**src/rtl/dco_loop_filter_pkg.sv**
```systemverilog
// Shared ADPLL constants: default loop-filter geometry and midscale helpers used by the
// loop filter and the ring oscillator it steers.
package dco_loop_filter_pkg;

  localparam int unsigned CtrlWidthDef  = 4;
  localparam int unsigned IntWidthDef   = 10;
  localparam int unsigned LockCountDef  = 16;
  localparam int unsigned KpStepDef     = 1;
  // Update strobes are blocked for this many cycles after each accepted reference edge.
  localparam int unsigned HoldoffCycles = 2;

  localparam int unsigned CtrlMidDef = 1 << (CtrlWidthDef - 1);
  localparam int unsigned IntMidDef  = 1 << (IntWidthDef - 1);

  function automatic int unsigned midscale(input int unsigned width);
    return 1 << (width - 1);
  endfunction

endpackage

```
**src/rtl/sync_2ff.sv**
```systemverilog
// Two-flop synchronizer for a single asynchronous control bit.
module sync_2ff (
  input  logic clk_i,
  input  logic rst_ni,
  input  logic d_i,
  output logic q_o
);

  logic s1_q, s2_q;

  always_ff @(posedge clk_i or negedge rst_ni) begin
    if (!rst_ni) begin
      s1_q <= 1'b0;
      s2_q <= 1'b0;
    end else begin
      s1_q <= d_i;
      s2_q <= s1_q;
    end
  end

  assign q_o = s2_q;

endmodule

```
**src/rtl/dco_loop_filter.sv**
```systemverilog
// Bang-bang PI loop filter: integrates PD decisions on each reference edge, adds a
// proportional kick and drives the ring-oscillator frequency code; flags lock on alternation.
module dco_loop_filter
  import dco_loop_filter_pkg::*;
#(
  parameter int unsigned CTRL_WIDTH = CtrlWidthDef,
  parameter int unsigned INT_WIDTH  = IntWidthDef,
  parameter int unsigned KP_STEP    = KpStepDef,
  parameter int unsigned LOCK_COUNT = LockCountDef
) (
  input  logic                  fpga_clk_i,
  input  logic                  rst_n_i,
  input  logic                  enable_i,
  input  logic                  ref_i,
  input  logic                  pd_i,
  output logic [CTRL_WIDTH-1:0] freq_code_o,
  output logic                  update_o,
  output logic                  lock_o
);

  localparam int unsigned Shift = INT_WIDTH - CTRL_WIDTH;
  localparam int unsigned CntW  = $clog2(LOCK_COUNT + 1);
  localparam int          CodeMax = (1 << CTRL_WIDTH) - 1;

  localparam logic [INT_WIDTH-1:0]  IntMax  = '1;
  localparam logic [INT_WIDTH-1:0]  IntMid  = INT_WIDTH'(midscale(INT_WIDTH));
  localparam logic [CTRL_WIDTH-1:0] CodeMid = CTRL_WIDTH'(midscale(CTRL_WIDTH));
  localparam logic [CntW-1:0]       LockCnt = CntW'(LOCK_COUNT);

  logic ref_s2, pd_s2, upd;
  logic ref_s3_q;
  logic [INT_WIDTH-1:0]  integ_q, integ_d;
  logic [CTRL_WIDTH-1:0] code_q, code_d;
  logic [CntW-1:0]       cnt_q, cnt_d;
  logic [1:0]            hold_q, hold_d;
  logic                  prev_q, prev_d;
  logic                  first_q, first_d;
  logic                  upd_q;
  int                    code_tmp;

  sync_2ff u_ref_sync (
    .clk_i  (fpga_clk_i),
    .rst_ni (rst_n_i),
    .d_i    (ref_i),
    .q_o    (ref_s2)
  );

  sync_2ff u_pd_sync (
    .clk_i  (fpga_clk_i),
    .rst_ni (rst_n_i),
    .d_i    (pd_i),
    .q_o    (pd_s2)
  );

  assign upd = ref_s2 & ~ref_s3_q & enable_i & (hold_q == 2'd0);

  always_comb begin
    integ_d  = integ_q;
    code_d   = code_q;
    cnt_d    = cnt_q;
    prev_d   = prev_q;
    first_d  = first_q;
    hold_d   = (hold_q != 2'd0) ? hold_q - 2'd1 : 2'd0;
    code_tmp = 0;

    if (upd) begin
      hold_d = 2'(HoldoffCycles);
      if (pd_s2) integ_d = (integ_q == IntMax) ? integ_q : integ_q + INT_WIDTH'(1);
      else       integ_d = (integ_q == '0)     ? integ_q : integ_q - INT_WIDTH'(1);

      code_tmp = int'(integ_d >> Shift) + (pd_s2 ? int'(KP_STEP) : -int'(KP_STEP));
      if (code_tmp < 0)            code_d = '0;
      else if (code_tmp > CodeMax) code_d = '1;
      else                         code_d = CTRL_WIDTH'(code_tmp);

      // The first decision has no predecessor, so it cannot count as an alternation.
      if (first_q)              cnt_d = '0;
      else if (pd_s2 != prev_q) cnt_d = (cnt_q == LockCnt) ? cnt_q : cnt_q + CntW'(1);
      else                      cnt_d = '0;
      prev_d  = pd_s2;
      first_d = 1'b0;
    end

    if (!enable_i) begin
      cnt_d   = '0;
      first_d = 1'b1;
    end
  end

  always_ff @(posedge fpga_clk_i or negedge rst_n_i) begin
    if (!rst_n_i) begin
      ref_s3_q <= 1'b0;
      integ_q  <= IntMid;
      code_q   <= CodeMid;
      cnt_q    <= '0;
      hold_q   <= 2'd0;
      prev_q   <= 1'b0;
      first_q  <= 1'b1;
      upd_q    <= 1'b0;
    end else begin
      ref_s3_q <= ref_s2;
      integ_q  <= integ_d;
      code_q   <= code_d;
      cnt_q    <= cnt_d;
      hold_q   <= hold_d;
      prev_q   <= prev_d;
      first_q  <= first_d;
      upd_q    <= upd;
    end
  end

  assign freq_code_o = code_q;
  assign update_o    = upd_q;
  assign lock_o      = (cnt_q == LockCnt);

endmodule

```
**config.mk**
```make
export PLATFORM = asap7
export DESIGN_NAME = dco_loop_filter
export DESIGN_NICKNAME = d
export VERILOG_FILES = /design/src/rtl/dco_loop_filter_pkg.sv /design/src/rtl/sync_2ff.sv /design/src/rtl/dco_loop_filter.sv
export SDC_FILE = /design/constraint.sdc
export NUM_CORES = 1
export LEC_CHECK = 0
export BUFFER_PORTS_ARGS = -buffer_cell BUFx2_ASAP7_75t_R
export CAP_MARGIN = 20
export CORE_ASPECT_RATIO = 1.2
export CORE_UTILIZATION = 50
export CORNER = BC
export CTS_BUF_LIST = BUFx16f_ASAP7_75t_R
export DETAILED_ROUTE_END_ITERATION = 10
export PLACE_DENSITY = 0.69
export SETUP_SLACK_MARGIN = 15.0
export SLEW_MARGIN = 30
export SYNTH_ARGS = -nofsm -noshare
export SYNTH_HDL_FRONTEND = slang
export SYNTH_SLANG_ARGS = --single-unit
```
**constraint.sdc**
```tcl
# times in ps, capacitances in fF
create_clock -name fpga_clk_i -period 340 [get_ports fpga_clk_i]
set_clock_uncertainty 20 [all_clocks]
set_input_delay 17 -clock fpga_clk_i [delete_from_list [all_inputs] [get_ports fpga_clk_i]]
set_output_delay 17 -clock fpga_clk_i [all_outputs]
set_load 0.5 [all_outputs]
```
# ---- Word level (Yosys, flattened, before mapping)
# Cells that the tools add are included.
dict set report word_totals {
  register_bits 29
  latch_bits 0
  mem_bits_rw 0
  rom_bits 0
  inputBits 5
  output_inout_bits 6
  wordCells 52
  memories 0
}
dict set report op_classes {
  addsub 5
  mul 0
  n_div 0
  n_lt_le_gt_ge 2
  n_eq_ne 7
  shifts 0
  muxes 16
  bitwise_logic 4
  reduce_logical 5
}
# op count
set op_table {}
lappend op_table {{10-bit two-way mux} 4}
lappend op_table {{5-bit by 32-bit adder with 32-bit output} 1}
lappend op_table {{32-bit by 5-bit greater-than comparator with 1-bit output (second input constant)} 1}
lappend op_table {{32-bit by 1-bit less-than comparator with 1-bit output (second input constant)} 1}
lappend op_table {{32-bit two-way mux} 1}
lappend op_table {{5-bit two-way mux} 5}
lappend op_table {{10-bit by 1-bit adder with 10-bit output (second input constant)} 1}
lappend op_table {{10-bit == test (second input constant)} 1}
lappend op_table {{10-bit logical NOT} 1}
lappend op_table {{10-bit by 1-bit subtractor with 10-bit output (second input constant)} 1}
lappend op_table {{4-bit two-way mux} 2}
lappend op_table {{5-bit by 1-bit adder with 5-bit output (second input constant)} 1}
lappend op_table {{5-bit == test (second input constant)} 1}
lappend op_table {{2-bit two-way mux} 2}
lappend op_table {{4-bit inequality test (second input constant)} 1}
lappend op_table {{1-bit AND} 3}
lappend op_table {{3-bit by 2-bit inequality test with 1-bit output (second input constant)} 1}
lappend op_table {{3-bit inequality test (second input constant)} 1}
lappend op_table {{3-bit AND reduction} 1}
lappend op_table {{2-bit logical NOT} 1}
lappend op_table {{1-bit two-way mux} 2}
lappend op_table {{2-bit by 1-bit inequality test with 1-bit output (second input constant)} 1}
lappend op_table {{2-bit AND reduction} 1}
lappend op_table {{2-bit nonzero test} 1}
lappend op_table {{other kinds (3)} 3}

# ---- Logic depth before layout (Yosys ltp)
# Gate-level depths: netlist (run 1).
dict set report logic_depth {
  ltp_word 9
  ltp_mapped 10
  ltp_nobuf 7
}

# ---- Modules after synthesis
# Synthesis (run 1) repeated with hierarchy kept, for this count alone.
dict set report unflattened {
  cells_unflattened 204
  hier_area_um2 27.410
}
# module instances cells_per_inst area_per_inst_um2 seq_area_each_um2
set modules_own_cells {}
lappend modules_own_cells {dco_loop_filter 1 194 25.515 9.477}
lappend modules_own_cells {sync_2ff 2 5 0.948 0.758}

# ---- Worst setup path after synthesis (run 1)
# No wires, ideal clock.
dict set report synth_path {
  path_kind {register -> register}
  from {register integ_q[3]}
  to {register code_q[0], in the netlist freq_code_o[0]}
  setup_ps 14.7
  arrival_ps 232.2
  t_required_ps 305.3
  slack_ps 73.1
  stages_incl_launch_ff 10
  path_buffers 2
  period_less_slack_ps 266.9
  path_cell_list {DFFASRHQNx1 > BUFx6f > OR4x1 > BUFx6f > OR4x1 > AO32x2 > OA21x2 > OR4x1 > AOI21x1 > AO21x2}
}
dict set report synth_via {
  elab_chain_cells 8
  word_cells_on_any_way 13
  cone_classes {add/sub (3); order compare (2); eq/ne (1); mux (6); reduce/logical (1)}
}
# item line_no
set synth_lines {}
lappend synth_lines {{from (decl)} dco_loop_filter.sv:32} ;# logic [INT_WIDTH-1:0] integ_q, integ_d;
lappend synth_lines {{from (signal assigned)} dco_loop_filter.sv:93} ;# integ_q <= IntMid;
lappend synth_lines {{from (signal assigned)} dco_loop_filter.sv:102} ;# integ_q <= integ_d;
lappend synth_lines {{10-bit by 1-bit subtractor with 10-bit output, or another cell as far along} dco_loop_filter.sv:69} ;# else integ_d = (integ_q == '0) ? integ_q : integ_q - INT_WIDTH'(1);
lappend synth_lines {{10-bit two-way mux, on equally long branches} {dco_loop_filter.sv:69, dco_loop_filter.sv:68}}
lappend synth_lines {{10-bit two-way mux (*)} dco_loop_filter.sv:68} ;# if (pd_s2) integ_d = (integ_q == IntMax) ? integ_q : integ_q + INT_WIDTH'(1);
lappend synth_lines {{10-bit two-way mux (*)} dco_loop_filter.sv:66} ;# if (upd) begin
lappend synth_lines {{5-bit by 32-bit adder with 32-bit output (*)} dco_loop_filter.sv:71} ;# code_tmp = int'(integ_d >> Shift) + (pd_s2 ? int'(KP_STEP) : -int'(KP_STEP));
lappend synth_lines {{32-bit by 5-bit greater-than comparator with 1-bit output} dco_loop_filter.sv:73} ;# else if (code_tmp > CodeMax) code_d = '1;
lappend synth_lines {{4-bit two-way mux} dco_loop_filter.sv:73}
lappend synth_lines {{4-bit two-way mux (*)} dco_loop_filter.sv:72} ;# if (code_tmp < 0) code_d = '0;
lappend synth_lines {{to (signal assigned)} dco_loop_filter.sv:94} ;# code_q <= CodeMid;
lappend synth_lines {{to (signal assigned)} dco_loop_filter.sv:103} ;# code_q <= code_d;
lappend synth_lines {{to (decl)} dco_loop_filter.sv:33} ;# logic [CTRL_WIDTH-1:0] code_q, code_d;
# Mark *: on every way between the ends. The rest lies on a longest branch, timed or not. The select of a mux whose other input is x is not followed.
# A chain may end at the register's enable or synchronous reset.

# ---- Final worst setup path (run 1)
dict set report layout_path {
  from {register integ_q[1]}
  to {register code_q[2], in the netlist freq_code_o[2]}
}
# The elaborated chain is that of the path after synthesis.

==> out/summary.txt, run 1 <==
Hold Slack: 1.35 ps
Iter 0 DRT Violations: 14
CP Cell Sequence: OR4x1, OR4x1, AO32x2, OA21x2, OR4x1, AOI21x1, AO21x2
RSZ-0062 raised after global routing: no
kind of critical path: register to register
Slew Viols, Final: 0
WL final: 499 um
Max Freq: 3.40 GHz
setup TNS: 0 ps
top-count cell post-synth: DFFASRHQNx1
Post-layout nets: 267
Layout Utilization: 0.614
Synth Instances: 216
Worst-Margin Slew: 83.3 ps
ys flop type: DFFASRHQNx1
vias: 2,070
post-CTS setup buffers: 0
critical path arrival: 290 ps
Setup Viol. Count Final: 0
full die area: 92.9 um^2
gpl congestion: 0.524
M4 routed wirelength: 23 um
CTS tree: built
worst skew pair latency: 31 ps
largest net degree at the start of global routing: 27
most frequent cells after synthesis: DFFASRHQNx1, INVx1, AO21x1, NOR2x1, OA21x2
sequential area share after synthesis: 0.378
worst hold path class: input port to register
CP bufs+invs: 0
Tmin final: 294 ps
CTS sink cnt: 29
DRC viols: 0
Top cell by count, worst path: OR4x1
CP Max Fanout: 10
CTS clk-pin slew, worst paths: 8 ps
global-route wire length before repair: 844 um
relative slew slack: 0.740
n_diodes: 0
CTS buffer count: 5
area grow syn2layout: 18.0%
WP data required: 336 ps
Clock Path Buffers: 2
slowest stage delay, CP: 61 ps
Max IR drop VDD: 4.14 mV
M3 wire length: 271 um
share of cells above drive strength 1: 0.297
DR vias/cell: 6.41
synth warn: 1
Crit-path slowest cell: DFFASRHQNx1
detailed-router iteration count before antenna repair: 2
final hold viol count: 0
status: finished, final reports clean
# placed instances: 303
DIE WIDTH: 8.97 um
PwrDens: 18,300 mW/mm^2
async set-reset flop share out of synthesis: 1.00
port bufs: 10
register bit total from synthesis: 29
family with the most delay on the worst path: simple AND/OR/NAND/NOR gates
vias in the first global route: 1,959
final std cells w/o fill: 323
Fillers: 328
cell taking the most area after synthesis: DFFASRHQNx1
synthesized cell area: 29.1 um^2
Row Count: 30
CP startpoint kind: register
max-cap check violation count: 0
Die Height: 10.4 um
Crit. End Element: register
starting density of the core: 0.520
WL/cell: 1.54 um
IO Pins: 11
wl on M2: 193 um
Detail Placement HPWL: 354 um
ANT nets after route: 0
Root Buffer: BUFx16f
global route overflow: 0
leakage power: 17.2 nW
# H-tree levels: 2
core box area: 56.0 um^2
GRT Total Usage: 0.0705
top-area cell type share of the netlist area: 0.378
Synth area leaders: DFFASRHQNx1, OA21x2, AOI21x1, AO21x1, NOR2x1
fin crit share: 0.864
syn_area_per_cell: 0.135 um^2
Unique masters post-synth: 35
[state kept, by name, summed over array words and instances, names as in the netlist]
register / cells
freq_code_o: 4
u_pd_sync.q_o: 1
u_ref_sync.s1_q: 1
prev_q: 1
u_pd_sync.s1_q: 1
cnt_q: 5
ref_s3_q: 1
hold_q: 2
first_q: 1
u_ref_sync.q_o: 1
integ_q: 10
update_o: 1
[per-layer routing]
layer	GRT usage	vias up	share of wire
M1	-	816	-
M2	0.147	1179	0.39
M3	0.154	65	0.54
M4	0.0177	10	0.046
M5	0.0217	0	0.022
M6	0	0	0
M7	0	-	0
[area by class of cell]
type	count	area, um^2	area share
Inverter	23	1.01	0.0293
Multi-Input combinational cell	145	15.4	0.447
Clock inverter	3	0.160	0.00467
Clock buffer	5	1.60	0.0467
Tie cell	29	1.27	0.0369
Sequential cell	29	11.0	0.320
Tap cell	60	1.75	0.0509
Timing Repair Buffer	29	2.22	0.0645
[repair_timing]
item                                   4_1_cts  5_1_grt
endpoints found under the hold margin       32        0
resized for setup                            0        0
hold buffers                                12        0
[where the power goes]
part	internal, mW	leakage [nW]	switching (mW)
sequential	0.146	3.34	0.0439
clock	0.136	1.71	0.0596
combinational	0.123	12.1	0.121
[worst reg2reg max path, stage delays in order, from the launching register on]
cell and delay [ps]:
DFFASRHQNx1 61, OR4x1 55, OR4x1 32, AO32x2 31
OA21x2 19, OR4x1 36, AOI21x1 12, AO21x2 13
[path summary, 6_finish.rpt]
check,startpoint,endpoint,slack [ps],cells past startpoint
worst max register to register,integ_q[1]$_DFFE_PN0P_,freq_code_o[2]$_DFFE_PN0P_,46,7
worst min register to register,u_ref_sync.s1_q$_DFF_PN0_,u_ref_sync.q_o$_DFF_PN0_,12,1
min in group asynchronous,rst_n_i,freq_code_o[3]$_DFFE_PN1P_,2,4
worst min-delay path,ref_i,u_ref_sync.s1_q$_DFF_PN0_,1,4
worst max-delay path,integ_q[1]$_DFFE_PN0P_,freq_code_o[2]$_DFFE_PN0P_,46,7
max in group asynchronous,rst_n_i,cnt_q[0]$_DFFE_PN0P_,244,5
[placed cells by master (no fill, tap or decap), types with 3 or more instances in the layout]
master / synthesis / layout
OR2x2: 4 / 4
OR4x1: 7 / 7
AND5x1: 4 / 4
NOR2x1: 14 / 14
AOI21x1: 12 / 12
AND3x1: 11 / 11
OAI21x1: 5 / 5
BUFx16f: 0 / 5
INVx1: 23 / 24
OR3x1: 10 / 10
AO21x1: 14 / 14
AND2x2: 9 / 9
OA21x2: 14 / 14
BUFx3: 2 / 7
AND4x1: 7 / 7
BUFx2: 11 / 22
NAND2x1: 8 / 8
XNOR2x2: 4 / 4
AO21x2: 3 / 3
DFFASRHQNx1: 29 / 29
TIEHIx1: 1 / 29
[kinds of logic (layout without fill, tap and decap cells)]
| logic type | Yosys count | in the layout | share of synthesized area |
|---|---|---|---|
| buf+inv | 41 | 60 | 0.0931 |
| compound gates | 62 | 62 | 0.246 |
| xor+xnor | 5 | 5 | 0.0275 |
| simple gates | 78 | 78 | 0.254 |
| flops | 29 | 29 | 0.378 |
| other cells | 1 | 29 | 0.00150 |
[stage by stage]
step           area, um^2  setup slack, ps  total power [mW]
2_1_floorplan        30.3             73.1             0.421
3_3_place_gp         31.7             52.3             0.430
3_5_place_dp         31.7             50.8             0.432
4_1_cts              34.4             49.1             0.632
5_1_grt              34.4             42.4             0.650
6_report             34.4             46.1             0.630
Note: power is estimated with default switching activity, not from simulation.
==> run 2: changes to the inputs <==
--- a/config.mk
+++ b/config.mk
@@ -5,7 +5,7 @@
 export SDC_FILE = /design/constraint.sdc
 export NUM_CORES = 1
 export LEC_CHECK = 0
-export BUFFER_PORTS_ARGS = -buffer_cell BUFx2_ASAP7_75t_R
+export BUFFER_PORTS_ARGS = -buffer_cell BUFx3_ASAP7_75t_R
 export CAP_MARGIN = 20
 export CORE_ASPECT_RATIO = 1.2
 export CORE_UTILIZATION = 50
==> out/summary.txt, run 2 (synthesis results as in run 1) <==
ANT nets after route: 0
global-route wire length before repair: 826 um
worst hold path class: input port to register
global route overflow: 0
detailed-router iteration count before antenna repair: 4
Slew Viols, Final: 0
grt M3 use: 0.146
P_int: 0.409 mW
status: finished, final reports clean
final hold viol count: 0
WL/cell: 1.52 um
critical path arrival: 289 ps
CTS buffer count: 5
Tot Pwr: 0.635 mW
fin area: 34.4 um^2
starting density of the core: 0.520
DIE WIDTH: 8.97 um
IO Pins: 11
Crit-path slowest cell: DFFASRHQNx1
WP data required: 336 ps
Crit. End Element: register
WL final: 491 um
CP Cell Sequence: OR4x1, OR4x1, AO32x2, OA21x2, OR4x1, AOI21x1, AO21x2
# H-tree levels: 2
setup TNS: 0 ps
Tmin final: 293 ps
share of cells above drive strength 1: 0.298
reg2reg start: integ_q[1]$_DFFE_PN0P_
hold depth: 4
relative slew slack: 0.661
kind of critical path: register to register
Row Count: 30
Placed Area: 31.8 um^2
worst skew pair latency: 31 ps
Clock Path Buffers: 2
worst min-delay path endpoint: first_q$_DFFE_PN1P_
Max Freq: 3.41 GHz
full die area: 92.9 um^2
port bufs: 10
reg-to-reg slack, setup: 47 ps
family with the most delay on the worst path: simple AND/OR/NAND/NOR gates
n_diodes: 0
DR vias/cell: 6.39
Max IR drop VDD: 4.24 mV
grt peak-use layer: M3
max FFs per register: 10
gpl congestion: 0.533
Reg2Reg Depth: 7
GRT Total Usage: 0.0686
slowest stage delay, CP: 60 ps
core box area: 56.0 um^2
P_sw: 0.226 mW
clock power share: 0.311
post-CTS resize count: 0
switch share: 0.356
PwrDens: 18,400 mW/mm^2
CTS sink cnt: 29
largest net degree at the start of global routing: 30
Hold Path Origin: enable_i
Root Buffer: BUFx16f
Comb power frac: 0.392
DRC viols: 0
fin worst setup slack: 47.1 ps
Fillers: 341
vias: 2,058
CP startpoint kind: register
Sequential Power Share: 0.298
CTS clk-pin slew, worst paths: 7 ps
area grow syn2layout: 18.3%
M4 usage: 0.0181
CP bufs+invs: 0
Iter 0 DRT Violations: 37
fin crit share: 0.861
Setup Viol. Count Final: 0
CTS tree: built
DP Worst Slack: 50.8 ps
vias in the first global route: 1,872
RR Endpoint: freq_code_o[2]$_DFFE_PN0P_
Biggest register: integ_q
Die Height: 10.4 um
max-cap check violation count: 0
Post-layout nets: 266
Detail Placement HPWL: 349 um
M2 Usage GRT: 0.144
commonest cells after routing, fill and taps aside: DFFASRHQNx1, TIEHIx1, INVx1
RSZ-0062 raised after global routing: no
CP Max Fanout: 10
leakage power: 17.3 nW
post-CTS setup buffers: 0
Worst-Margin Slew: 108 ps
Top cell by count, worst path: OR4x1
Worst path depth: 7
==> run 2: layout make-up <==
| cell class | count | area [um^2] | area share |
|---|---|---|---|
| clock buffer | 5 | 1.60 | 0.0466 |
| clock inverter | 3 | 0.175 | 0.00508 |
| inverter | 23 | 1.01 | 0.0292 |
| multi-input combinational | 145 | 15.4 | 0.446 |
| sequential | 29 | 11.0 | 0.319 |
| tap | 60 | 1.75 | 0.0508 |
| tie | 29 | 1.27 | 0.0368 |
| timing repair buffer | 28 | 2.27 | 0.0660 |
==> run 2: power groups by stage <==
stage	Clock, mW	Sequential (mW)	Combinational, mW
after floorplan	0	0.158	0.263
after global placement	0	0.189	0.244
after detailed placement	0	0.190	0.246
after CTS	0.199	0.189	0.249
after global routing	0.203	0.191	0.260
final	0.197	0.189	0.249
==> run 2: worst max path at each step <==
stage,end,from
after floorplan,freq_code_o[0]$_DFFE_PN0P_,integ_q[3]$_DFFE_PN0P_
after global placement,freq_code_o[2]$_DFFE_PN0P_,integ_q[1]$_DFFE_PN0P_
after detailed placement,freq_code_o[2]$_DFFE_PN0P_,integ_q[1]$_DFFE_PN0P_
after CTS,freq_code_o[2]$_DFFE_PN0P_,integ_q[1]$_DFFE_PN0P_
after global routing,freq_code_o[2]$_DFFE_PN0P_,integ_q[1]$_DFFE_PN0P_
final,freq_code_o[2]$_DFFE_PN0P_,integ_q[1]$_DFFE_PN0P_
==> run 2: metrics by stage <==
stage	std cells	hold slack, ps	util
2_1_floorplan	244	-28.8	-
5_1_grt	322	1.44	0.615
3_3_place_gp	302	-2.82	0.568
6_report	322	0.357	0.615
3_5_place_dp	302	-2.74	0.568
4_1_cts	322	0.679	0.615
==> run 2: per-layer routing <==
layer  wire [um]  vias to the layer above
M7             0                        -
M6             0                        0
M5            14                        0
M4            22                       14
M3           267                       60
M2           187                     1170
M1             -                      814
==> run 2: timing repair <==
item / 4_1_cts / 5_1_grt
hold endpoints to repair: 34 / 0
setup endpoints to repair: 0 / 0
hold buffers: 12 / 0
==> run 2: worst reg2reg max path, stage by stage, from the launching register on <==
cell and delay, ps:
DFFASRHQNx1 60, OR4x1 54, OR4x1 32, AO32x2 31, OA21x2 19, OR4x1 37
AOI21x1 12, AO21x2 13
==> run 3: changes to the inputs <==
--- a/config.mk
+++ b/config.mk
@@ -5,6 +5,7 @@
 export SDC_FILE = /design/constraint.sdc
 export NUM_CORES = 1
 export LEC_CHECK = 0
+export ABC_AREA = 1
 export BUFFER_PORTS_ARGS = -buffer_cell BUFx3_ASAP7_75t_R
 export CAP_MARGIN = 20
 export CORE_ASPECT_RATIO = 1.2
==> out/summary.txt, run 3 <==
max FFs per register: 10
largest net degree at the start of global routing: 30
ANT nets after route: 0
CP Cell Sequence: NAND2x2, NOR2x2, NAND2x2, OAI21x1, INVx3, NAND2x1, AOI21x1, INVx1, XOR2x2, NOR2x1, OAI21x1
DRC viols: 0
Setup Viol. Count Final: 0
core box area: 56.0 um^2
Slew Viols, Final: 0
Unique masters post-synth: 26
RSZ-0062 raised after global routing: no
CP Max Fanout: 7
final hold viol count: 0
relative slew slack: 0.680
Fillers: 336
detailed-router iteration count before antenna repair: 2
post-CTS setup buffers: 0
area grow syn2layout: 21.4%
kind of critical path: register to register
leakage power: 17.5 nW
Tmin final: 293 ps
Detail Placement HPWL: 341 um
share of cells above drive strength 1: 0.243
DIE WIDTH: 8.94 um
critical path arrival: 290 ps
PwrDens: 20,800 mW/mm^2
slowest stage delay, CP: 64 ps
Biggest register: integ_q
# H-tree levels: 2
vias in the first global route: 1,786
DR vias/cell: 5.62
status: finished, final reports clean
Max IR drop VDD: 5.84 mV
CP bufs+invs: 2
max-cap check violation count: 0
n_diodes: 0
Hold Slack: 0.512 ps
most frequent cells after synthesis: INVx1, NOR2x1, DFFASRHQNx1
WL/cell: 1.37 um
Iter 0 DRT Violations: 63
Synth area leaders: DFFASRHQNx1, NOR2x1, OAI21x1, NAND2x1, INVx1
starting density of the core: 0.516
Synth Instances: 220
port bufs: 10
Clock Path Buffers: 2
top-count cell post-synth: INVx1
Crit. End Element: register
gpl congestion: 0.513
fin crit share: 0.863
Root Buffer: BUFx16f
vias: 1,888
synth warn: 1
register bit total from synthesis: 29
Reg area: 11.0 um^2
worst skew pair latency: 31 ps
CTS sink cnt: 29
WL final: 461 um
final std cells w/o fill: 336
CTS clk-pin slew, worst paths: 8 ps
setup TNS: 0 ps
GRT Total Usage: 0.0663
commonest cells after routing, fill and taps aside: INVx1, NOR2x1, DFFASRHQNx1, TIEHIx1, NAND2x1
IO Pins: 11
worst hold path class: input port to asynchronous set/reset pin
ys flop type: DFFASRHQNx1
CTS buffer count: 5
top-area cell type share of the netlist area: 0.381
# placed instances: 315
synthesized cell area: 28.9 um^2
area of the multi-input gates: 15.5 um^2
sequential area share after synthesis: 0.381
Crit-path slowest cell: DFFASRHQNx1
syn_area_per_cell: 0.131 um^2
most common cell after layout, fill and taps aside: INVx1
global-route wire length before repair: 782 um
CP startpoint kind: register
cell taking the most area after synthesis: DFFASRHQNx1
Worst-Margin Slew: 102 ps
async set-reset flop share out of synthesis: 1.00
full die area: 92.3 um^2
Die Height: 10.3 um
family with the most delay on the worst path: simple AND/OR/NAND/NOR gates
CTS tree: built
Post-layout nets: 280
Max Freq: 3.41 GHz
global route overflow: 0
Row Count: 30
WP data required: 336 ps
[run 3: changes by cell type after synthesis, moves of 10 or more]
cell     delta
BUFx2      -11
NOR2x1     +19
OR3x1      -10
INVx1      +14
NAND2x1    +17
OAI21x1    +14
[run 3: metal layers]
layer | part of all wire | vias to the layer above | GRT usage | wire length, um
M1 | - | 770 | - | -
M2 | 0.37 | 1052 | 0.138 | 171
M3 | 0.56 | 55 | 0.146 | 257
M4 | 0.043 | 11 | 0.0160 | 20
M5 | 0.024 | 0 | 0.0199 | 11
M6 | 0 | 0 | 0 | 0
M7 | 0 | - | 0 | 0
[run 3: where the power goes]
group | total, mW | internal, mW | switching, mW
registers | 0.200 | 0.149 | 0.0516
clock network | 0.198 | 0.136 | 0.0614
logic | 0.331 | 0.150 | 0.181
[run 3: logic make-up after synthesis]
group           Yosys count  synth area share
compound gates           50             0.190
buf+inv                  44            0.0813
other cells               1           0.00151
flops                    29             0.381
simple gates             86             0.291
xor+xnor                 10            0.0555
[run 3: worst paths after layout]
path / startpoint / to / slack [ps] / depth (start not counted)
max reg2reg: integ_q[2]$_DFFE_PN0P_ / freq_code_o[2]$_DFFE_PN0P_ / 47 / 11
max in group asynchronous: rst_n_i / first_q$_DFFE_PN1P_ / 249 / 3
min: rst_n_i / integ_q[6]$_DFFE_PN0P_ / 0.5 / 3
max: integ_q[2]$_DFFE_PN0P_ / freq_code_o[2]$_DFFE_PN0P_ / 47 / 11
min reg2reg: u_ref_sync.s1_q$_DFF_PN0_ / u_ref_sync.q_o$_DFF_PN0_ / 11 / 1
min in group fpga_clk_i: u_ref_sync.s1_q$_DFF_PN0_ / u_ref_sync.q_o$_DFF_PN0_ / 11 / 1
[run 3: worst register-to-register path: stages, from the launching register on]
cell and delay [ps]:
DFFASRHQNx1 64, NAND2x2 25, NOR2x2 18, NAND2x2 20, OAI21x1 22, INVx3 19
NAND2x1 16, AOI21x1 16, INVx1 14, XOR2x2 27, NOR2x1 9, OAI21x1 10
[run 3: final cells by class]
cell class / count / area share
multi-input combinational: 146 / 0.442
sequential: 29 / 0.314
timing repair buffer: 26 / 0.0595
tap: 60 / 0.0499
inverter: 38 / 0.0482
clock buffer: 5 / 0.0457
tie: 29 / 0.0362
clock inverter: 3 / 0.00499
[run 3: repair_timing]
item,CTS,global route
hold endpoints to repair,32,0
resized for setup,0,0
hold buffers,13,0
[run 3: per-stage QoR]
step / setup WS [ps] / power, mW / util / cell area [um^2]
CTS: 47.7 / 0.731 / 0.626 / 35.1
global route: 37.4 / 0.751 / 0.626 / 35.1
global placement: 51.1 / 0.528 / 0.578 / 32.3
detailed placement: 48.6 / 0.528 / 0.578 / 32.3
finish: 46.6 / 0.729 / 0.626 / 35.1
floorplan: 70.0 / 0.502 / - / 30.1
